$ cat config.mk
export PLATFORM = ihp-sg13g2
export DESIGN_NAME = cdb_arbiter
export DESIGN_NICKNAME = d
export VERILOG_FILES = /design/src/rtl/cdb_arbiter.sv
export SDC_FILE = /design/constraint.sdc
export NUM_CORES = 2
export LEC_CHECK = 0
export BUFFER_PORTS_ARGS = -buffer_cell sg13g2_buf_2
export CORE_MARGIN = 22
export CORE_UTILIZATION = 40
export CTS_CLUSTER_SIZE = 4
export DETAILED_ROUTE_END_ITERATION = 16
export PLACE_DENSITY = 0.68
export SYNTH_ARGS = -nofsm -noshare
export SYNTH_HDL_FRONTEND = slang
export SYNTH_SLANG_ARGS = --single-unit
$ cat constraint.sdc
create_clock -name clock -period 5.2 [get_ports clock]
set_input_delay 1.04 -clock clock [delete_from_list [all_inputs] [get_ports clock]]
set_output_delay 1.04 -clock clock [all_outputs]
set_load 0.03 [all_outputs]
$ cat src/rtl/cdb_arbiter.sv
// cdb_arbiter: writeback-stage collector in front of the physical register file.
// Each functional unit feeds a small private FIFO. Every cycle a round-robin
// scan grants up to CDB_WIDTH non-empty FIFO heads. The selected results are
// broadcast, registered, on the CDB slots.
// A cdb_tag slot is packed as {valid, index}.
module cdb_arbiter #(
    parameter int N_FU      = 5,
    parameter int CDB_WIDTH = 3,
    parameter int DEPTH     = 2,
    parameter int PREG_W    = 6,
    parameter int XLEN      = 32
) (
    input  logic                                clock,
    input  logic                                reset,
    input  logic                                squash,
    input  logic [N_FU-1:0]                     fu_valid,
    input  logic [N_FU-1:0][PREG_W-1:0]         fu_tag,
    input  logic [N_FU-1:0][XLEN-1:0]           fu_value,
    output logic [N_FU-1:0]                     fu_ready,
    output logic [CDB_WIDTH-1:0][PREG_W:0]      cdb_tag,
    output logic [CDB_WIDTH-1:0][XLEN-1:0]      cdb_value
);

    localparam int CNT_W  = $clog2(DEPTH) + 1;
    localparam int PTR_W  = (DEPTH > 1) ? $clog2(DEPTH) : 1;
    localparam int RR_W   = (N_FU > 1) ? $clog2(N_FU) : 1;
    localparam int SLOT_W = $clog2(CDB_WIDTH + 1);

    logic [PREG_W-1:0]    fifo_tag [N_FU][DEPTH];
    logic [XLEN-1:0]      fifo_val [N_FU][DEPTH];
    logic [PTR_W-1:0]     head     [N_FU];
    logic [PTR_W-1:0]     tail     [N_FU];
    logic [CNT_W-1:0]     count    [N_FU];
    logic [RR_W-1:0]      rr_ptr;
    logic [RR_W-1:0]      rr_next;

    logic [N_FU-1:0]      push;
    logic [N_FU-1:0]      grant;
    logic                 any_grant;
    logic [RR_W-1:0]      last_src;
    logic [RR_W:0]        scan_sum;
    logic [RR_W-1:0]      scan_src;
    logic [SLOT_W-1:0]    used;

    logic [CDB_WIDTH-1:0][PREG_W:0] slot_tag;
    logic [CDB_WIDTH-1:0][XLEN-1:0] slot_val;

    // Pointers wrap modulo DEPTH. DEPTH is a power of two, so natural overflow
    // gives the wrap. The only exception is a single-entry FIFO, whose pointer
    // stays at 0.
    function automatic logic [PTR_W-1:0] ptr_inc(input logic [PTR_W-1:0] p);
        if (DEPTH == 1)
            return '0;
        else
            return p + PTR_W'(1);
    endfunction

    // Ready uses only the registered occupancy. Tag-0 results are taken but dropped.
    always_comb begin
        fu_ready = '0;
        push     = '0;
        for (int unsigned i = 0; i < N_FU; i++) begin
            fu_ready[i] = (count[i] < CNT_W'(DEPTH)) && !reset && !squash;
            push[i]     = fu_valid[i] && fu_ready[i] && (fu_tag[i] != '0);
        end
    end

    // Round-robin scan from rr_ptr. Grants are packed into CDB slots in scan order.
    always_comb begin
        grant     = '0;
        any_grant = 1'b0;
        last_src  = '0;
        slot_tag  = '0;
        slot_val  = '0;
        used      = '0;
        scan_sum  = '0;
        scan_src  = '0;
        for (int unsigned k = 0; k < N_FU; k++) begin
            scan_sum = {1'b0, rr_ptr} + (RR_W+1)'(k);
            scan_src = (scan_sum >= (RR_W+1)'(N_FU)) ? RR_W'(scan_sum - (RR_W+1)'(N_FU))
                                                     : scan_sum[RR_W-1:0];
            if ((count[scan_src] != '0) && (used < SLOT_W'(CDB_WIDTH))) begin
                grant[scan_src] = 1'b1;
                slot_tag[used]  = {1'b1, fifo_tag[scan_src][head[scan_src]]};
                slot_val[used]  = fifo_val[scan_src][head[scan_src]];
                any_grant       = 1'b1;
                last_src        = scan_src;
                used            = used + SLOT_W'(1);
            end
        end
    end

    // Next round-robin start: the source after the last one granted, with an explicit wrap.
    always_comb begin
        rr_next = rr_ptr;
        if (any_grant)
            rr_next = (last_src == RR_W'(N_FU - 1)) ? '0 : last_src + RR_W'(1);
    end

    // Occupancy, pointers, arbitration pointer and CDB registers. Reset and squash flush everything.
    always_ff @(posedge clock) begin
        if (reset || squash) begin
            for (int unsigned i = 0; i < N_FU; i++) begin
                count[i] <= '0;
                head[i]  <= '0;
                tail[i]  <= '0;
            end
            rr_ptr    <= '0;
            cdb_tag   <= '0;
            cdb_value <= '0;
        end else begin
            for (int unsigned i = 0; i < N_FU; i++) begin
                if (push[i])
                    tail[i] <= ptr_inc(tail[i]);
                if (grant[i])
                    head[i] <= ptr_inc(head[i]);
                count[i] <= count[i] + CNT_W'(push[i]) - CNT_W'(grant[i]);
            end
            rr_ptr    <= rr_next;
            cdb_tag   <= slot_tag;
            cdb_value <= slot_val;
        end
    end

    // FIFO storage needs no reset, because only entries counted by occupancy are ever read.
    always_ff @(posedge clock) begin
        for (int unsigned i = 0; i < N_FU; i++) begin
            if (push[i]) begin
                fifo_tag[i][tail[i]] <= fu_tag[i];
                fifo_val[i][tail[i]] <= fu_value[i];
            end
        end
    end

endmodule

==> metrics <==
Metal3 wire len 136000 um; Setup Crit Path Kind reg -> reg; Top Layer Used Metal5; Fin Setup TNS 0 ns; crit path launch type flip-flop; Critical Path AT 4.05 ns; Setup Buffers After CTS 0; layout cell share with drive strength beyond 1 0.0959; R2R setup slack 1.39 ns; Fin Hold WS 0.322 ns; die width 486 um; final design utilization 0.455; Routed WL 284000 um; Rel. slew slack 0.597; Power per Cell Area 322 nW/um2; hold_buf cts 0; H-Tree Depth 5; vias 44300; CTS resizes 0; reg2reg end cdb_tag[5]; area delta synth->final 12.7%; Root Buffer buf_16; cell leakage power 7.15 uW; worst setup margin 1.39 ns; clock slew at reported path FFs 0.02 ns; max-fanout violation count 1; CP Capture Type flip-flop; worst reg2reg startpoint rr_ptr[0]; Critical Path Start rr_ptr[0]; Final ANT Viol Nets 0; outcome finished, violations left; failing checks fanout limit; HPWL Detailed 234000 um; Seq/Total Area, Yosys 0.327; Tcrit/Tclk final 0.733; GPL Wtd Cong 0.713; fin. max-slew vios 0; worst reg2reg path depth 14; clock sink count 520; WL Metal2 97200 um; Most used DFF post-synth dfrbpq_1; Core Rows 116; clock latency on the worst-skew pair 0.41 ns; Tap Count 0; CTS Buf Count 179; Iteration-0 DRC Markers 5463; FF/Latch Area 25500 um2; GR Overflow Total 0; initial antenna violation count 1; most common cell in the netlist mux2_1; die footprint 236000 um2; ant diodes 0; maximum VDD drop 12.2 mV; Die Ht 486 um; type of the worst min-delay path reg -> reg; Yosys warnings 13; Multi-input gate area 42800 um2; Max Root-Sink Buffers 4; Netlist cell types 43; dpl ws 1.42 ns; vias per inst 7.63; worst-margin pin slew 1.01 ns; PortBufs 319; vias in the first global route 42800; first-pass GRT wire length 385000 um; CTS tree done; Min Clock Period, post-route 3.81 ns; Initial Util 0.403; Synth Register Bits 520; worst endpoint required time 5.44 ns; drc violations 0; largest area contributor in the netlist dfrbpq_1; Metal4 WL post-DR 37100 um; largest net degree at the start of global routing 17; DR pass1 iterations 7; synthesized area 78000 um2; achievable frequency 262 MHz; core area 193000 um2; Max Cap Violations 0; final hold viol count 0; Final Skew 0.0203 ns; share of the synthesized area in the top cell type 0.327; Filler Cell Count 11500; Commonest cells post-synth mux2_1 (694), buf_1 (534), dfrbpq_1 (520); Setup Viol. Count Final 0; Worst setup endpoint cdb_tag[5]; Tot GR Track Use 0.151; IO Count 320; Mapped Cells 5094; top cells by area, synth dfrbpq_1 (33%), mux2_1 (16%), o21ai_1 (5.9%); RSZ-0062 raised after global routing no; drt wl/cell 48.9 um; Nets 6006; Synth Area per Inst 15.3 um2; crit path max fanout 8
## layout make-up
class | count | share of cell area
Sequential cell | 520 | 0.290
Clock buffer | 181 | 0.0934
Inverter | 114 | 0.00720
Multi-Input combinational cell | 3591 | 0.487
Tie cell | 520 | 0.0429
Timing Repair Buffer | 882 | 0.0798
## metal layers
layer   track usage  vias up
Metal1            -    19300
Metal2        0.291    20400
Metal3        0.267     3935
Metal4       0.0260      681
Metal5       0.0194        -
## placed cells by master (no fill, tap or decap), types with 4 or more instances in the layout
cell	instances
a21o_1	53
a21oi_1	307
a21oi_2	5
a221oi_1	164
a22oi_1	268
and2_1	57
and3_1	15
buf_1	548
buf_16	181
buf_2	333
dfrbpq_1	520
inv_1	109
inv_2	4
mux2_1	694
mux4_1	116
nand2_1	475
nand2b_1	122
nand2b_2	4
nand3_1	105
nand3b_1	12
nand4_1	7
nor2_1	397
nor2_2	10
nor2b_1	39
nor3_1	109
nor3_2	4
nor4_1	27
nor4_2	6
o21ai_1	511
or2_1	33
or3_1	11
or4_1	9
tiehi	520
xnor2_1	22
## through the flow
| step | power (uW) | cells | area, um2 |
|---|---|---|---|
| 5_1_grt | 28800 | 5808 | 87900 |
| 3_3_place_gp | 20500 | 5627 | 79700 |
| 3_5_place_dp | 20600 | 5627 | 79700 |
| 2_1_floorplan | 16800 | 5613 | 81800 |
| 4_1_cts | 27500 | 5808 | 87900 |
| 6_report | 28300 | 5808 | 87900 |
## logic make-up (layout without fill, tap and decap cells)
kind of cell           after synthesis  in the layout  share of synthesized area
multiplexers                       811            811                      0.218
buffers and inverters              982           1177                      0.125
AO/OA/AOI/OAI                     1309           1309                      0.173
XOR/XNOR                            23             23                    0.00428
flip-flops                         520            520                      0.327
AND/OR/NAND/NOR                   1448           1448                      0.153
other                                1            520                  0.0000930
## power breakdown
part           switching (uW)  internal [uW]  total (uW)
combinational            8760           5050       13800
clock                    1790           5040        6840
sequential               1130           6520        7650
## how the worst min path moves through the flow
stage | startpoint | end | slack, ns | cells past startpoint
finish | tail[0][2] | tail[0][2] | 0.32 | 2
global route | tail[0][3] | tail[0][3] | 0.35 | 2
CTS | tail[0][2] | tail[0][2] | 0.32 | 2
detailed placement | tail[0][3] | tail[0][3] | 0.31 | 2
global placement | tail[0][4] | tail[0][4] | 0.31 | 2
floorplan | tail[0][0] | tail[0][0] | 0.29 | 2
## registers in the layout, indices dropped and copies added, names as in the netlist
register / count
cdb_value: 96
head: 5
count: 10
tail: 5
rr_ptr: 3
cdb_tag: 21
fifo_tag: 60
fifo_val: 320
## worst max-delay path: stages, from the launching register on
cell and delay [ns]:
dfrbpq_1 0.24, buf_1 0.24, buf_1 0.21, mux2_1 0.19
mux2_1 0.13, a221oi_1 0.62, buf_1 0.31, buf_2 0.20
buf_1 0.22, buf_1 0.24, mux2_1 0.16, a21oi_1 0.09
nor4_1 0.39, a221oi_1 0.20, a21oi_1 0.17
Power figures use the tool's default switching activity.
